===== src/rtl/db_qp_ram_ctrl.sv =====
// db_qp_ram_ctrl: QP side-info RAM controller with read/write/flag-RMW requests and full-RAM clear.
// Optional flag read-modify-write (op 2) is enabled by defining DB_QP_RMW_EN.
`ifndef PIC_X_WIDTH
`define PIC_X_WIDTH 8
`endif
module db_qp_ram_ctrl #(
   parameter int Word_Width = 20,
   parameter int Addr_Width = `PIC_X_WIDTH
) (
   input  logic                  clk,
   input  logic                  rst,
   input  logic                  init_start_i,
   output logic                  busy_o,
   input  logic                  req_valid_i,
   output logic                  req_ready_o,
   input  logic [1:0]            req_op_i,
   input  logic [Addr_Width-1:0] req_addr_i,
   input  logic [Word_Width-1:0] req_data_i,
   output logic                  rd_valid_o,
   output logic [Word_Width-1:0] rd_data_o,
   output logic                  ram_cen_o,
   output logic                  ram_oen_o,
   output logic                  ram_wen_o,
   output logic [Addr_Width-1:0] ram_addr_o,
   output logic [Word_Width-1:0] ram_data_o,
   input  logic [Word_Width-1:0] ram_data_i
);
`ifdef DB_QP_RMW_EN
   typedef enum logic [1:0] {IDLE, CLEAR, RMW_WR} state_t;
   logic [Addr_Width-1:0] r_addr;
   logic [19:6]           r_opnd;
   logic [Word_Width-1:0] w_merged;
   assign w_merged = {ram_data_i[19:12] | r_opnd[19:12], r_opnd[11:6], ram_data_i[5:0]};
`else
   typedef enum logic [1:0] {IDLE, CLEAR} state_t;
`endif
   state_t                r_state, w_nxt;
   logic [Addr_Width-1:0] r_cnt;
   logic                  r_rd_p1, r_rd_valid, w_rd, w_acc;
   logic [Word_Width-1:0] r_rd_data;
   assign req_ready_o = !rst && r_state == IDLE && !init_start_i;
   assign w_acc       = req_valid_i && req_ready_o;
   assign busy_o      = r_state == CLEAR;
   assign ram_oen_o   = 1'b0;
   assign rd_valid_o  = r_rd_valid;
   assign rd_data_o   = r_rd_data;
   always_comb begin
      w_nxt      = r_state;
      ram_cen_o  = 1'b1;
      ram_wen_o  = 1'b1;
      ram_addr_o = req_addr_i;
      ram_data_o = req_data_i;
      w_rd       = 1'b0;
      case (r_state)
         IDLE:
            if (init_start_i) w_nxt = CLEAR;
            else if (w_acc)
               case (req_op_i)
                  2'd0: begin ram_cen_o = 1'b0; w_rd = 1'b1; end
                  2'd1: begin ram_cen_o = 1'b0; ram_wen_o = 1'b0; end
`ifdef DB_QP_RMW_EN
                  2'd2: begin ram_cen_o = 1'b0; w_nxt = RMW_WR; end
`endif
                  default: ;
               endcase
         CLEAR: begin
            ram_cen_o  = 1'b0;
            ram_wen_o  = 1'b0;
            ram_addr_o = r_cnt;
            ram_data_o = '0;
            w_nxt      = (&r_cnt) ? IDLE : CLEAR;
         end
`ifdef DB_QP_RMW_EN
         RMW_WR: begin
            ram_cen_o  = 1'b0;
            ram_wen_o  = 1'b0;
            ram_addr_o = r_addr;
            ram_data_o = w_merged;
            w_nxt      = IDLE;
         end
`endif
         default: w_nxt = IDLE;
      endcase
   end
   // read data arrives one cycle after the strobe and is registered on the next edge
   always_ff @(posedge clk or posedge rst) begin
      if (rst) begin
         r_state    <= IDLE;
         r_cnt      <= '0;
         r_rd_p1    <= 1'b0;
         r_rd_valid <= 1'b0;
         r_rd_data  <= '0;
      end else begin
         r_state    <= w_nxt;
         r_cnt      <= (r_state == CLEAR) ? r_cnt + 1'b1 : '0;
         r_rd_p1    <= w_rd;
         r_rd_valid <= r_rd_p1;
         if (r_rd_p1) r_rd_data <= ram_data_i;
      end
   end
`ifdef DB_QP_RMW_EN
   always_ff @(posedge clk or posedge rst) begin
      if (rst) begin
         r_addr <= '0;
         r_opnd <= '0;
      end else if (w_acc && req_op_i == 2'd2) begin
         r_addr <= req_addr_i;
         r_opnd <= req_data_i[19:6];
      end
   end
`endif
endmodule


===== config.mk =====
export PLATFORM = ihp-sg13g2
export DESIGN_NAME = db_qp_ram_ctrl
export DESIGN_NICKNAME = d
export VERILOG_FILES = /design/src/rtl/db_qp_ram_ctrl.sv
export SDC_FILE = /design/constraint.sdc
export NUM_CORES = 1
export LEC_CHECK = 0
export BUFFER_PORTS_ARGS = -buffer_cell sg13g2_buf_4
export CAP_MARGIN = 10
export CORE_MARGIN = 35
export CORE_UTILIZATION = 46
export CTS_CLUSTER_SIZE = 6
export DETAILED_ROUTE_END_ITERATION = 8
export PLACE_DENSITY = 0.87
export SETUP_SLACK_MARGIN = 0.4
export SYNTH_ARGS = -nofsm -noshare
export SYNTH_HDL_FRONTEND = slang
export SYNTH_SLANG_ARGS = --single-unit

===== constraint.sdc =====
create_clock -name clk -period 2.7 [get_ports clk]
set_input_delay 0.27 -clock clk [delete_from_list [all_inputs] [get_ports clk]]
set_output_delay 0.27 -clock clk [all_outputs]
set_load 0.02 [all_outputs]

# Word level (Yosys, flattened, before mapping)

Cells that the tools add are included.

Register bits: 32
Bits in latches: 0
Memory bits (writable): 0
Bits in read-only memories: 0
Bits of input ports: 54
Output and inout port bits: 54
Memories kept: 0

Add/sub/neg operators: 1
$mul: 0
Div/mod/pow operators: 0
$lt $le $gt $ge: 0
Eq/ne operators: 3
Shifts and indexed selects: 0
Multiplexer cells: 18
Bitwise logic cells: 0
Reductions and logical operators: 9

Operators with widths:

| operator                                                        | number |
|---|---|
| 20-bit two-way mux                                              | 1 |
| 8-bit two-way mux                                               | 2 |
| 1-bit two-way mux                                               | 11 |
| 8-bit by 1-bit adder with 8-bit output, second input constant   | 1 |
| 8-bit AND reduction                                             | 1 |
| 2-bit by 1-bit == test with 1-bit output, second input constant | 2 |
| 2-bit zero test                                                 | 2 |
| 1-bit case mux with 2 select lines                              | 2 |
| 2-bit case mux with 2 select lines                              | 1 |
| 1-bit logical AND                                               | 3 |
| 1-bit zero test                                                 | 2 |
| 2-bit two-way mux                                               | 1 |
| 2-bit inequality test, second input constant                    | 1 |
| 2-bit OR reduction                                              | 1 |

# Depth between registers and ports, before layout

Gate-level depths: netlist of the first run.

Depth after elaboration: 7
Mapped depth: 3

# Least setup slack after synthesis of the first run

Ideal clock, no wire load.

Path type: input-to-output
From: input init_start_i
To: output ram_wen_o
Data arrival time: 0.837 ns
Slack: 1.593 ns
Stages on the path: 3
Path buffers: 0
Path through: nor3_1 -> and2_1 -> a21oi_1

Longest elaborated chain between the ends: 6

Ends and longest elaborated chain:

| what                                   | line | RTL |
|---|---|---|
| start, declared                        | 12   | `input logic init_start_i,` |
| 1-bit zero test                        | 41   | `assign req_ready_o = !rst && r_state == IDLE && !init_start_i;` |
| 1-bit logical AND                      | 41   |  |
| 1-bit logical AND                      | 42   | `assign w_acc = req_valid_i && req_ready_o;` |
| 1-bit two-way mux                      | 57   | `else if (w_acc)` |
| 1-bit two-way mux (*)                  | 56   | `if (init_start_i) w_nxt = CLEAR;` |
| 1-bit case mux with 2 select lines (*) | 54   | `case (r_state)` |
| end, declared                          | 23   | `output logic ram_wen_o,` |

Every way passes the cells marked *; elsewhere a longest branch is shown, timed or not.

# Worst setup path after layout of the first run

From: register r_state[0]
To: output ram_data_o[11]

Longest elaborated chain between the ends: 2

Ends and longest elaborated chain:

| what                                     | line | RTL |
|---|---|---|
| start, declared                          | 37   | `state_t r_state, w_nxt;` |
| start signal, assigned                   | 94   | `r_state <= w_nxt;` |
| 2-bit by 1-bit == test with 1-bit output | 54   |  |
| 20-bit two-way mux                       | 54   |  |
| end, declared                            | 25   | `output logic [Word_Width-1:0] ram_data_o,` |

No other way between the ends.

==> flow_summary.html, run 1 <==
<table>
<tr><th>Metric</th><th>Value</th></tr>
<tr><th colspan="2">Timing</th></tr>
<tr><td>Minimum period implied by the final worst setup slack</td><td>1.34 ns</td></tr>
<tr><td>Fraction of the cycle the final worst path needs</td><td>49.5%</td></tr>
<tr><td>Hold slack</td><td>0.187 ns</td></tr>
<tr><td>Unrepaired setup endpoints after global routing</td><td>false</td></tr>
<tr><td>Count of pins over their slew limit</td><td>0</td></tr>
<tr><td>Actual transition at the worst max-transition pin</td><td>approximately 0.35 ns</td></tr>
<tr><td>Total Negative Setup Slacks</td><td>0 ns</td></tr>
<tr><td>Maximum achievable frequency</td><td>around 750 MHz</td></tr>
<tr><td>Worst setup skew after layout</td><td>0.00263 ns</td></tr>
<tr><td>Slew headroom</td><td>a little under nine tenths</td></tr>
<tr><td>Final hold vios</td><td>0</td></tr>
<tr><td>Pins over their fanout limit</td><td>0</td></tr>
<tr><td>Setup violators final</td><td>0</td></tr>
<tr><th colspan="2">Synthesis</th></tr>
<tr><td>Commonest cells in the synthesized netlist</td><td>dfrbpq_1, mux2_1, nor2b_1</td></tr>
<tr><td>Mapped Cells</td><td>122</td></tr>
<tr><td>Sequential cell area fraction in the yosys report</td><td>58.2%</td></tr>
<tr><td>Cell type contributing the most total cell area after synthesis</td><td>dfrbpq_1</td></tr>
<tr><td>Cell variety after synth</td><td>19</td></tr>
<tr><td>Main synth FF type</td><td>dfrbpq_1</td></tr>
<tr><td>Synth Net Count</td><td>176</td></tr>
<tr><td>Post-synthesis sequential element count</td><td>31</td></tr>
<tr><td>Largest family of logic cells by synthesized area</td><td>multiplexers</td></tr>
<tr><td>Multiplexer fraction of the synthesized cell area</td><td>20.2%</td></tr>
<tr><td>Post-synthesis share of cell area spent on and, or, nand and nor gates</td><td>around 14%</td></tr>
<tr><td>Share of the synthesized netlist area taken by xor and xnor gates</td><td>2.22%</td></tr>
<tr><td>Post-synth design cell area</td><td>2610 um2</td></tr>
<tr><td>Number of warnings issued by yosys</td><td>1</td></tr>
<tr><td>Average footprint of a synthesized cell</td><td>approximately 21 um2</td></tr>
<tr><td>Cell with the most instances after synthesis</td><td>dfrbpq_1</td></tr>
<tr><td>Compound-cell area share of the yosys netlist</td><td>2.08%</td></tr>
<tr><td>Yosys top cell area share</td><td>58.2%</td></tr>
<tr><td>Biggest area contributors in the synthesized netlist</td><td>dfrbpq_1, mux2_1, nor2b_1, and2_1, buf_1</td></tr>
<tr><th colspan="2">Route</th></tr>
<tr><td>Number of search-and-repair iterations in the first detailed-routing pass</td><td>4</td></tr>
<tr><td>Per-cell routed wire length</td><td>37.5 um</td></tr>
<tr><td>Initial DRC count</td><td>50</td></tr>
<tr><td>Detailed-route via count</td><td>1268</td></tr>
<tr><td>Vias per Instance</td><td>between 5 and 6</td></tr>
<tr><td>Final Routed Wirelength</td><td>9.08 mm</td></tr>
<tr><td>DRT antenna net count</td><td>0</td></tr>
<tr><td>Number of DRC violations after detailed routing</td><td>0</td></tr>
<tr><th colspan="2">Run status</th></tr>
<tr><td>Result of the run</td><td>finished clean</td></tr>
<tr><th colspan="2">Power and ir drop</th></tr>
<tr><td>Pwr per Cell Area</td><td>~280 nW/um2</td></tr>
<tr><td>Switching part of the total</td><td>20.2%</td></tr>
<tr><td>Clk pwr share</td><td>18.6%</td></tr>
<tr><td>Maximum vdd ir drop</td><td>2.86 mV</td></tr>
<tr><td>Part of the total power dissipated in combinational logic</td><td>21.2%</td></tr>
<tr><td>Switching power</td><td>0.000245 W</td></tr>
<tr><td>Power share of the sequential group</td><td>60.2%</td></tr>
<tr><td>Internal cell power</td><td>between 0.0009 and 0.001 W</td></tr>
<tr><td>Leakage power total</td><td>113 nW</td></tr>
<tr><th colspan="2">Cells and area</th></tr>
<tr><td>Layout cell share with drive strength beyond 1</td><td>48.3%</td></tr>
<tr><td>Diodes inserted</td><td>0</td></tr>
<tr><td>Layout net count</td><td>297</td></tr>
<tr><td>Filler cell count</td><td>203</td></tr>
<tr><td>Synthesis-to-layout area growth</td><td>65.3%</td></tr>
<tr><th colspan="2">Global route</th></tr>
<tr><td>Overall overflow remaining after global route</td><td>0</td></tr>
<tr><td>Largest net degree at the start of global routing</td><td>9</td></tr>
<tr><td>Metal4 global-route usage</td><td>0%</td></tr>
<tr><td>Wire length of the first global-routing pass</td><td>12.3 mm</td></tr>
<tr><td>Initial antenna violation count</td><td>0</td></tr>
<tr><td>Metal2 GRT Util</td><td>11.3%</td></tr>
<tr><td>Global-route usage over all layers</td><td>5.61%</td></tr>
<tr><td>Number of global-route vias before repair</td><td>approximately 1400</td></tr>
<tr><td>Metal3 demand-to-capacity share in global routing</td><td>11.1%</td></tr>
<tr><td>Most crowded layer after global routing</td><td>Metal2</td></tr>
<tr><th colspan="2">Clock tree</th></tr>
<tr><td>Number of buffers created by CTS</td><td>9</td></tr>
<tr><td>Max Buffers Root-to-Sink</td><td>2</td></tr>
<tr><td>CTS clock-pin slew for the worst setup and hold paths</td><td>0.04 ns</td></tr>
<tr><td>Post-cts repair resize count</td><td>0</td></tr>
<tr><td>CTS Root Buffer Type</td><td>buf_4</td></tr>
<tr><td>Clock tree from TritonCTS</td><td>built</td></tr>
<tr><td>Clock network latency to the later pin of the worst-skew pair</td><td>0.21 ns</td></tr>
<tr><td>Number of hold buffers added after cts</td><td>0</td></tr>
<tr><td>Setup fix buffers added after clock tree synthesis</td><td>0</td></tr>
<tr><td>Number of clock sinks</td><td>31</td></tr>
<tr><td>H-tree depth</td><td>3</td></tr>
<tr><th colspan="2">Floorplan</th></tr>
<tr><td>Effective utilization at floorplan</td><td>between 40% and 50%</td></tr>
<tr><td>Area of the core</td><td>5380 um2</td></tr>
<tr><td>Floorplan row count</td><td>19</td></tr>
<tr><td>Tap cell count</td><td>0</td></tr>
<tr><td>Ports placed on the boundary</td><td>108</td></tr>
<tr><td>Die area</td><td>21100 um2</td></tr>
<tr><td>Die span in y</td><td>about 150 um</td></tr>
<tr><td>Horizontal die dimension</td><td>145 um</td></tr>
<tr><th colspan="2">Placed design</th></tr>
<tr><td>Port Buffer Count</td><td>106</td></tr>
<tr><td>Half-perimeter wire length after detailed placement</td><td>7.92 mm</td></tr>
<tr><td>RD Place Congestion</td><td>0.637</td></tr>
<tr><th colspan="2">Critical path</th></tr>
<tr><td>Critical-path cell list</td><td>buf_1 -&gt; buf_1 -&gt; nor2b_1 -&gt; buf_4</td></tr>
<tr><td>Data required time of the worst path</td><td>2.43 ns</td></tr>
<tr><td>Cell seen most often among critical-path stages</td><td>buf_1</td></tr>
<tr><td>Critical-path maximum fanout</td><td>8</td></tr>
<tr><td>Crit Path Category</td><td>reg2out</td></tr>
<tr><td>Max stage delay on crit path</td><td>0.28 ns</td></tr>
<tr><td>FF-to-FF setup slack</td><td>1.64 ns</td></tr>
<tr><td>Type of element launching the critical path</td><td>flop</td></tr>
<tr><td>Critical path arrival</td><td>1.07 ns</td></tr>
<tr><td>Type of destination of the critical path</td><td>output port</td></tr>
<tr><td>CP max stage cell</td><td>dfrbpq_1</td></tr>
<tr><th colspan="2">Flow run</th></tr>
<tr><td>MaxCap Viol Count</td><td>0</td></tr>
<tr><th colspan="2">Hold path</th></tr>
<tr><td>Worst hold-check path type</td><td>in2reg</td></tr>
</table>
## flip-flops by register name, summed over array words and instances, names as in the netlist
| register | count |
|---|---|
| rd_valid_o | 1 |
| rd_data_o | 20 |
| r_state | 1 |
| r_rd_p1 | 1 |
| r_cnt | 8 |
## routing by layer
metal | part of all wire (%) | wire length (um)
Metal2 | 45 | 4090
Metal5 | 0 | 0
Metal3 | 55 | 4960
Metal4 | 0.37 | 34
## cell families (layout without fill, tap and decap cells)
kind of cell	count (synthesis)	count (layout)
flops	31	31
compound gates	6	6
simple gates	40	40
other cells	1	1
xor+xnor	4	4
buf+inv	11	131
mux	29	29
## power groups by stage
stage          clock [W]  sequential [W]  combinational (W)
2_1_floorplan          0        0.000729           0.000130
3_3_place_gp           0        0.000735           0.000252
3_5_place_dp           0        0.000740           0.000259
4_1_cts         0.000229        0.000733           0.000260
5_1_grt         0.000243        0.000737           0.000277
6_report        0.000226        0.000734           0.000258
## layout by cell type (no fill, tap or decap)
cell type and n:
buf_4 115, dfrbpq_1 31, mux2_1 28, nor2b_1 24, buf_1 11, and2_1 6
inv_1 5, a21oi_1 4, xnor2_1 3, nand2_1 2, o21ai_1 2, or3_1 2
nor2_1 2, nand4_1 1, nand3_1 1, xor2_1 1, nor3_1 1, mux2_2 1
nor3_2 1, tielo 1
## metrics by stage
step | total power, W | utilization [%] | setup slack [ns] | area [um2] | std cells
floorplan | 0.000859 | - | 1.59 | 2610 | 122
global placement | 0.000987 | 77.7 | 1.40 | 4180 | 232
detailed placement | 0.000999 | 77.7 | 1.33 | 4180 | 232
CTS | 0.00122 | 80.2 | 1.35 | 4310 | 242
global route | 0.00126 | 80.2 | 1.28 | 4310 | 242
finish | 0.00122 | 80.2 | 1.36 | 4310 | 242
## critical path: cells and delay by family (launching register included)
family | cells | cell delay [ns]
buffers and inverters | 3 | 0.50
DFF | 1 | 0.28
and+or+nand+nor | 1 | 0.08
## cell type report
type	count	area [um2]	area share [%]
sequential	31	1520	35.2
clock buffer	9	131	3.03
clock inverter	1	5.44	0.126
inverter	4	21.8	0.505
timing repair buffer	117	1620	37.5
tie	1	7.26	0.168
multi-input combinational	79	1010	23.5
## worst paths after layout
| check | start | end | cells after the start |
|---|---|---|---|
| min reg2reg | rd_data_o[6]$_DFFE_PP0P_ | rd_data_o[6]$_DFFE_PP0P_ | 1 |
| max | r_state[0]$_DFFE_PP0P_ | ram_data_o[11] | 4 |
| min in group asynchronous | rst | r_cnt[5]$_DFF_PP0_ | 2 |
| max in group asynchronous | rst | rd_data_o[15]$_DFFE_PP0P_ | 5 |
| max reg2reg | r_cnt[0]$_DFF_PP0_ | r_cnt[7]$_DFF_PP0_ | 3 |
| min | req_op_i[0] | r_rd_p1$_DFF_PP0_ | 2 |
(Power assumes the default switching activity.)
==> inputs of run 2 (changes only) <==
--- a/config.mk
+++ b/config.mk
@@ -8,10 +8,10 @@
 export BUFFER_PORTS_ARGS = -buffer_cell sg13g2_buf_4
 export CAP_MARGIN = 10
 export CORE_MARGIN = 35
-export CORE_UTILIZATION = 46
+export CORE_UTILIZATION = 39
 export CTS_CLUSTER_SIZE = 6
 export DETAILED_ROUTE_END_ITERATION = 8
-export PLACE_DENSITY = 0.87
+export PLACE_DENSITY = 0.78
 export SETUP_SLACK_MARGIN = 0.4
 export SYNTH_ARGS = -nofsm -noshare
 export SYNTH_HDL_FRONTEND = slang
==> constraint.sdc (replaced) <==
create_clock -name clk -period 1.2 [get_ports clk]
set_input_delay 0.12 -clock clk [delete_from_list [all_inputs] [get_ports clk]]
set_output_delay 0.12 -clock clk [all_outputs]
set_load 0.02 [all_outputs]
==> run 2 against run 1 <==
  * Register-to-register slack got worse by 1.3 ns
  * Flip-flop and latch count stayed put
  * Design area up 10%
  * First-iteration DRC count is 16% lower
  * Largest power group unchanged
==> flow_summary.html, run 2 (synthesized netlist as in run 1, its figures left out) <==
<table>
<tr><th>Metric</th><th>Value</th></tr>
<tr><th colspan="2">Route</th></tr>
<tr><td>Detailed-route via count</td><td>approximately 1300</td></tr>
<tr><td>Vias per Instance</td><td>roughly 5</td></tr>
<tr><td>Number of DRC violations after detailed routing</td><td>0</td></tr>
<tr><td>Initial DRC count</td><td>42</td></tr>
<tr><td>Per-cell routed wire length</td><td>35.5 um</td></tr>
<tr><td>Final Routed Wirelength</td><td>about 9.4 mm</td></tr>
<tr><td>Number of search-and-repair iterations in the first detailed-routing pass</td><td>4</td></tr>
<tr><td>DRT antenna net count</td><td>0</td></tr>
<tr><th colspan="2">Timing</th></tr>
<tr><td>Pins over their fanout limit</td><td>0</td></tr>
<tr><td>Total Negative Setup Slacks</td><td>0 ns</td></tr>
<tr><td>Maximum achievable frequency</td><td>1020 MHz</td></tr>
<tr><td>Minimum period implied by the final worst setup slack</td><td>0.985 ns</td></tr>
<tr><td>Setup violators final</td><td>0</td></tr>
<tr><td>Unrepaired setup endpoints after global routing</td><td>true</td></tr>
<tr><td>Hold slack</td><td>0.0334 ns</td></tr>
<tr><td>Final hold vios</td><td>0</td></tr>
<tr><td>Fraction of the cycle the final worst path needs</td><td>82.1%</td></tr>
<tr><td>Count of pins over their slew limit</td><td>0</td></tr>
<tr><td>Actual transition at the worst max-transition pin</td><td>around 0.23 ns</td></tr>
<tr><td>Worst setup skew after layout</td><td>0.00794 ns</td></tr>
<tr><td>Slew headroom</td><td>between 90% and 100%</td></tr>
<tr><th colspan="2">Power and ir drop</th></tr>
<tr><td>Maximum vdd ir drop</td><td>about 5.2 mV</td></tr>
<tr><td>Pwr per Cell Area</td><td>about 610 nW/um2</td></tr>
<tr><td>Total Power</td><td>between 0.002 and 0.003 W</td></tr>
<tr><td>Leakage power total</td><td>approximately 150 nW</td></tr>
<tr><th colspan="2">Cells and area</th></tr>
<tr><td>Commonest non-fill, non-tap cell in the layout</td><td>buf_4</td></tr>
<tr><td>Layout cell share with drive strength beyond 1</td><td>57.9%</td></tr>
<tr><td>Most frequent cells in the layout</td><td>buf_4, mux2_1, dfrbpq_1, buf_1, nor2b_1</td></tr>
<tr><td>Layout net count</td><td>between 300 and 400</td></tr>
<tr><td>Synthesis-to-layout area growth</td><td>81.8%</td></tr>
<tr><td>Final std cells w/o fill</td><td>266</td></tr>
<tr><td>Filler cell count</td><td>about 240</td></tr>
<tr><td>Post-layout util</td><td>76.9%</td></tr>
<tr><td>Diodes inserted</td><td>0</td></tr>
<tr><td>Max reg flops</td><td>20</td></tr>
<tr><th colspan="2">Critical path</th></tr>
<tr><td>Critical path arrival</td><td>0.87 ns</td></tr>
<tr><td>Type of element launching the critical path</td><td>flop</td></tr>
<tr><td>Critical-path maximum fanout</td><td>6</td></tr>
<tr><td>Data required time of the worst path</td><td>1.08 ns</td></tr>
<tr><td>Crit Path Category</td><td>reg2out</td></tr>
<tr><td>Type of destination of the critical path</td><td>output port</td></tr>
<tr><td>Count of cells along the worst register-to-register path</td><td>4</td></tr>
<tr><th colspan="2">Global route</th></tr>
<tr><td>Initial antenna violation count</td><td>0</td></tr>
<tr><td>Largest net degree at the start of global routing</td><td>9</td></tr>
<tr><td>Global-route usage over all layers</td><td>5.31%</td></tr>
<tr><td>Number of global-route vias before repair</td><td>1486</td></tr>
<tr><td>Wire length of the first global-routing pass</td><td>13.0 mm</td></tr>
<tr><td>Overall overflow remaining after global route</td><td>0</td></tr>
<tr><th colspan="2">Floorplan</th></tr>
<tr><td>Die area</td><td>around 23000 um2</td></tr>
<tr><td>Area of the core</td><td>roughly 6000 um2</td></tr>
<tr><td>Floorplan row count</td><td>20</td></tr>
<tr><td>Tap cell count</td><td>0</td></tr>
<tr><td>Horizontal die dimension</td><td>152 um</td></tr>
<tr><td>Effective utilization at floorplan</td><td>42.3%</td></tr>
<tr><td>Die span in y</td><td>152 um</td></tr>
<tr><td>Ports placed on the boundary</td><td>108</td></tr>
<tr><th colspan="2">Clock tree</th></tr>
<tr><td>Number of hold buffers added after cts</td><td>0</td></tr>
<tr><td>Clock tree from TritonCTS</td><td>built</td></tr>
<tr><td>CTS Root Buffer Type</td><td>buf_4</td></tr>
<tr><td>Max Buffers Root-to-Sink</td><td>2</td></tr>
<tr><td>Clock network latency to the later pin of the worst-skew pair</td><td>around 0.22 ns</td></tr>
<tr><td>Number of buffers created by CTS</td><td>9</td></tr>
<tr><td>CTS clock-pin slew for the worst setup and hold paths</td><td>0.04 ns</td></tr>
<tr><td>H-tree depth</td><td>3</td></tr>
<tr><td>Number of clock sinks</td><td>31</td></tr>
<tr><th colspan="2">Placed design</th></tr>
<tr><td>Instance count after placement with tap cells included</td><td>236</td></tr>
<tr><td>Port Buffer Count</td><td>106</td></tr>
<tr><td>Half-perimeter wire length after detailed placement</td><td>8.15 mm</td></tr>
<tr><td>RD Place Congestion</td><td>0.634</td></tr>
<tr><th colspan="2">Hold path</th></tr>
<tr><td>Depth of the worst hold-timing path</td><td>2</td></tr>
<tr><td>Worst hold-check path type</td><td>in2reg</td></tr>
<tr><th colspan="2">Flow run</th></tr>
<tr><td>MaxCap Viol Count</td><td>0</td></tr>
<tr><th colspan="2">Run status</th></tr>
<tr><td>Result of the run</td><td>finished clean</td></tr>
</table>
## run 2: layer usage
metal   wire, um  global-route usage, %
Metal4        50                      0
Metal5         0                      0
Metal2      4190                   10.4
Metal3      5210                   10.7
## run 2: what timing repair did
action,CTS,global route
endpoints found under the setup margin,45,53
gates resized for setup,23,23
pin swaps,4,5
gates cloned,0,0
setup buffers,12,2
## run 2: cell type report
class                           count  area [um2]  area share (%)
Timing Repair Buffer              135        1930            40.7
Inverter                            4        23.6           0.497
Clock inverter                      1        5.44           0.115
Tie cell                            1        7.26           0.153
Clock buffer                       15         174            3.67
Sequential cell                    31        1530            32.2
Multi-Input combinational cell     79        1070            22.6
## run 2: final timing paths
| path | start | endpoint | slack [ns] |
|---|---|---|---|
| max | r_state[0]$_DFFE_PP0P_ | ram_addr_o[1] | 0.21 |
| min | req_op_i[0] | r_rd_p1$_DFF_PP0_ | 0.03 |
| max reg2reg | r_cnt[3]$_DFF_PP0_ | r_cnt[7]$_DFF_PP0_ | 0.38 |
| min reg2reg | rd_data_o[15]$_DFFE_PP0P_ | rd_data_o[15]$_DFFE_PP0P_ | 0.32 |
| max in group asynchronous | rst | rd_data_o[11]$_DFFE_PP0P_ | 0.71 |
| min in group asynchronous | rst | r_cnt[7]$_DFF_PP0_ | 0.18 |
## run 2: through the flow
step / instance area [um2] / worst slack, ns
2_1_floorplan: 2640 / 0.312
3_3_place_gp: 4230 / 0.319
3_5_place_dp: 4230 / 0.281
4_1_cts: 4610 / 0.211
5_1_grt: 4750 / 0.165
6_report: 4750 / 0.215
## run 2: worst max-delay path, stage by stage (launching register included)
cell,delay [ns]
dfrbpq_2,0.23
buf_8,0.10
buf_8,0.07
mux2_1,0.15
buf_4,0.09
## run 2: power by group
group | internal, W | total [W] | switching (W)
combinational | 0.000385 | 0.000660 | 0.000275
sequential | 0.00157 | 0.00164 | 0.0000644
clock | 0.000333 | 0.000589 | 0.000257
total | 0.00229 | 0.00289 | 0.000596
==> inputs of run 3 (changes only) <==
--- a/config.mk
+++ b/config.mk
@@ -8,10 +8,10 @@
 export BUFFER_PORTS_ARGS = -buffer_cell sg13g2_buf_4
 export CAP_MARGIN = 10
 export CORE_MARGIN = 35
-export CORE_UTILIZATION = 39
+export CORE_UTILIZATION = 43
 export CTS_CLUSTER_SIZE = 6
 export DETAILED_ROUTE_END_ITERATION = 8
-export PLACE_DENSITY = 0.78
+export PLACE_DENSITY = 0.82
 export SETUP_SLACK_MARGIN = 0.4
 export SYNTH_ARGS = -nofsm -noshare
 export SYNTH_HDL_FRONTEND = slang
==> constraint.sdc (replaced) <==
create_clock -name clk -period 1 [get_ports clk]
set_input_delay 0.1 -clock clk [delete_from_list [all_inputs] [get_ports clk]]
set_output_delay 0.1 -clock clk [all_outputs]
set_load 0.02 [all_outputs]
==> run 3 against run 2 <==
  * The flow now finishes with violations (negative setup slack)
  * Routed wire length increased by 39%
  * Clock power increased by 29%
  * Global-route usage grew 1.3 points
  * Final cell count is 6.8% higher
  * Total power up 31%
  * Flip-flop and latch count is the same
  * Die area is 5.1% lower
  * Critical path type unchanged
  * Clock skew is 0.0010 ns higher
  * Hold slack better by 0.038 ns
==> flow_summary.html, run 3 (synthesized netlist as in run 1, its figures left out) <==
<table>
<tr><th>Metric</th><th>Value</th></tr>
<tr><th colspan="2">Run status</th></tr>
<tr><td>Violations in the final reports</td><td>negative setup slack</td></tr>
<tr><td>Result of the run</td><td>finished, violations left</td></tr>
<tr><th colspan="2">Timing</th></tr>
<tr><td>Slew headroom</td><td>90.1%</td></tr>
<tr><td>Actual transition at the worst max-transition pin</td><td>approximately 0.25 ns</td></tr>
<tr><td>Pins over their fanout limit</td><td>0</td></tr>
<tr><td>PnR worst setup slack</td><td>-0.00516 ns</td></tr>
<tr><td>Unrepaired setup endpoints after global routing</td><td>true</td></tr>
<tr><td>Final hold vios</td><td>0</td></tr>
<tr><td>Maximum achievable frequency</td><td>995 MHz</td></tr>
<tr><td>Worst setup skew after layout</td><td>0.00897 ns</td></tr>
<tr><td>Minimum period implied by the final worst setup slack</td><td>1.01 ns</td></tr>
<tr><td>Count of pins over their slew limit</td><td>0</td></tr>
<tr><td>Fraction of the cycle the final worst path needs</td><td>101%</td></tr>
<tr><td>Total Negative Setup Slacks</td><td>-0.00516 ns</td></tr>
<tr><td>Setup violators final</td><td>1</td></tr>
<tr><th colspan="2">Cells and area</th></tr>
<tr><td>Synthesis-to-layout area growth</td><td>101%</td></tr>
<tr><td>Commonest non-fill, non-tap cell in the layout</td><td>buf_4</td></tr>
<tr><td>Filler cell count</td><td>roughly 110</td></tr>
<tr><td>Diodes inserted</td><td>0</td></tr>
<tr><td>Most frequent cells in the layout</td><td>buf_4, buf_1, buf_8, dfrbpq_2, mux2_1</td></tr>
<tr><td>Layout net count</td><td>333</td></tr>
<tr><td>Layout cell share with drive strength beyond 1</td><td>69.7%</td></tr>
<tr><td>Max reg flops</td><td>20</td></tr>
<tr><th colspan="2">Clock tree</th></tr>
<tr><td>Number of buffers created by CTS</td><td>9</td></tr>
<tr><td>CTS Root Buffer Type</td><td>buf_4</td></tr>
<tr><td>CTS clock-pin slew for the worst setup and hold paths</td><td>~0.050 ns</td></tr>
<tr><td>Clock network latency to the later pin of the worst-skew pair</td><td>roughly 0.22 ns</td></tr>
<tr><td>Number of clock sinks</td><td>31</td></tr>
<tr><td>Max Buffers Root-to-Sink</td><td>2</td></tr>
<tr><td>H-tree depth</td><td>3</td></tr>
<tr><td>Clock tree from TritonCTS</td><td>built</td></tr>
<tr><th colspan="2">Critical path</th></tr>
<tr><td>Critical path arrival</td><td>0.91 ns</td></tr>
<tr><td>Critical-path maximum fanout</td><td>5</td></tr>
<tr><td>Data required time of the worst path</td><td>roughly 0.9 ns</td></tr>
<tr><td>Crit Path Category</td><td>reg2out</td></tr>
<tr><td>Type of element launching the critical path</td><td>flop</td></tr>
<tr><td>Startpoint of the worst setup timing path</td><td>r_state[0]$_DFFE_PP0P_</td></tr>
<tr><td>Type of destination of the critical path</td><td>output port</td></tr>
<tr><td>Worst flop-to-flop path startpoint</td><td>r_cnt[1]$_DFF_PP0_</td></tr>
<tr><th colspan="2">Route</th></tr>
<tr><td>Final Routed Wirelength</td><td>~13 mm</td></tr>
<tr><td>Metal2 Routed Length</td><td>6.59 mm</td></tr>
<tr><td>Number of DRC violations after detailed routing</td><td>0</td></tr>
<tr><td>Wire length on Metal3</td><td>5.63 mm</td></tr>
<tr><td>Per-cell routed wire length</td><td>46.1 um</td></tr>
<tr><td>Detailed-route via count</td><td>1724</td></tr>
<tr><td>Routed length on Metal4</td><td>887 um</td></tr>
<tr><td>Initial DRC count</td><td>roughly 110</td></tr>
<tr><td>DRT antenna net count</td><td>0</td></tr>
<tr><td>Number of search-and-repair iterations in the first detailed-routing pass</td><td>5</td></tr>
<tr><td>Vias per Instance</td><td>slightly above 6</td></tr>
<tr><th colspan="2">Placed design</th></tr>
<tr><td>Half-perimeter wire length after detailed placement</td><td>7.96 mm</td></tr>
<tr><td>Port Buffer Count</td><td>106</td></tr>
<tr><td>Worst setup slack before clock tree synthesis</td><td>0.0951 ns</td></tr>
<tr><td>RD Place Congestion</td><td>0.610</td></tr>
<tr><th colspan="2">Global route</th></tr>
<tr><td>Overall overflow remaining after global route</td><td>0</td></tr>
<tr><td>Wire length of the first global-routing pass</td><td>around 15 mm</td></tr>
<tr><td>Initial antenna violation count</td><td>0</td></tr>
<tr><td>Largest net degree at the start of global routing</td><td>9</td></tr>
<tr><td>Number of global-route vias before repair</td><td>1606</td></tr>
<tr><td>Global-route usage over all layers</td><td>6.66%</td></tr>
<tr><th colspan="2">Hold path</th></tr>
<tr><td>Worst hold-check path type</td><td>in2reg</td></tr>
<tr><td>Startpoint of the lowest-slack hold path</td><td>ram_data_i[16]</td></tr>
<tr><th colspan="2">Floorplan</th></tr>
<tr><td>Horizontal die dimension</td><td>approximately 150 um</td></tr>
<tr><td>Area of the core</td><td>~5600 um2</td></tr>
<tr><td>Die span in y</td><td>148 um</td></tr>
<tr><td>Tap cell count</td><td>0</td></tr>
<tr><td>Floorplan row count</td><td>19</td></tr>
<tr><td>Effective utilization at floorplan</td><td>between 40% and 50%</td></tr>
<tr><td>Die area</td><td>about 22000 um2</td></tr>
<tr><td>Ports placed on the boundary</td><td>~110</td></tr>
<tr><th colspan="2">Flow run</th></tr>
<tr><td>MaxCap Viol Count</td><td>0</td></tr>
<tr><th colspan="2">Power and ir drop</th></tr>
<tr><td>Pwr per Cell Area</td><td>725 nW/um2</td></tr>
<tr><td>Leakage power total</td><td>102 nW</td></tr>
<tr><td>Maximum vdd ir drop</td><td>5.49 mV</td></tr>
</table>
-- run 3: final cells by class --
class / instances / area [um2] / area share (%)
Inverter: 4 / 23.6 / 0.450
Clock inverter: 1 / 5.44 / 0.104
Clock buffer: 15 / 174 / 3.33
Timing Repair Buffer: 153 / 2330 / 44.5
Sequential cell: 31 / 1570 / 29.9
Tie cell: 1 / 7.26 / 0.139
Multi-Input combinational cell: 79 / 1130 / 21.6
-- run 3: per-layer routing --
metal,track usage [%],part of all wire [%],up-vias
Metal1,-,-,750
Metal2,16.5,50,887
Metal3,10.7,43,87
Metal4,0,6.8,0
Metal5,0,0,-
-- run 3: metrics by stage --
| step | utilization (%) | power, W | hold slack, ns | instances | instance area, um2 |
|---|---|---|---|---|---|
| final | 93.8 | 0.00380 | 0.0715 | 284 | 5240 |
| after global routing | 93.8 | 0.00391 | 0.0508 | 284 | 5240 |
| after CTS | 89.7 | 0.00356 | 0.00327 | 269 | 5010 |
| after detailed placement | 77.3 | 0.00275 | 0.231 | 236 | 4320 |
| after global placement | 77.3 | 0.00272 | 0.234 | 236 | 4320 |
| after floorplan | - | 0.00237 | 0.153 | 122 | 2780 |
-- run 3: final timing paths --
kind,end,slack [ns],cells after the start
worst max-delay path,ram_addr_o[1],-0.005,3
worst min-delay path,rd_data_o[16]$_DFFE_PP0P_,0.07,2
worst max register to register,r_cnt[7]$_DFF_PP0_,0.02,4
worst min register to register,rd_data_o[14]$_DFFE_PP0P_,0.35,1
max in group asynchronous,rd_data_o[6]$_DFFE_PP0P_,0.52,3
min in group asynchronous,r_rd_p1$_DFF_PP0_,0.16,2
-- run 3: worst max-delay path, cell delays in order, from the launching register on --
cell	delay, ns
dfrbpq_2	0.24
buf_2	0.15
mux2_2	0.20
buf_4	0.09
-- run 3: where the power goes --
group	internal [W]	switching, W
Sequential	0.00189	0.000101
Clock	0.000400	0.000360
Combinational	0.000624	0.000417
-- run 3: timing repair --
item                                   in CTS  in global routing
setup buffers                              17                 14
pin swaps                                  10                 11
setup endpoints to repair                  83                 78
endpoints found under the hold margin       0                  1
resized for setup                          71                 14
hold buffers                                0                  1
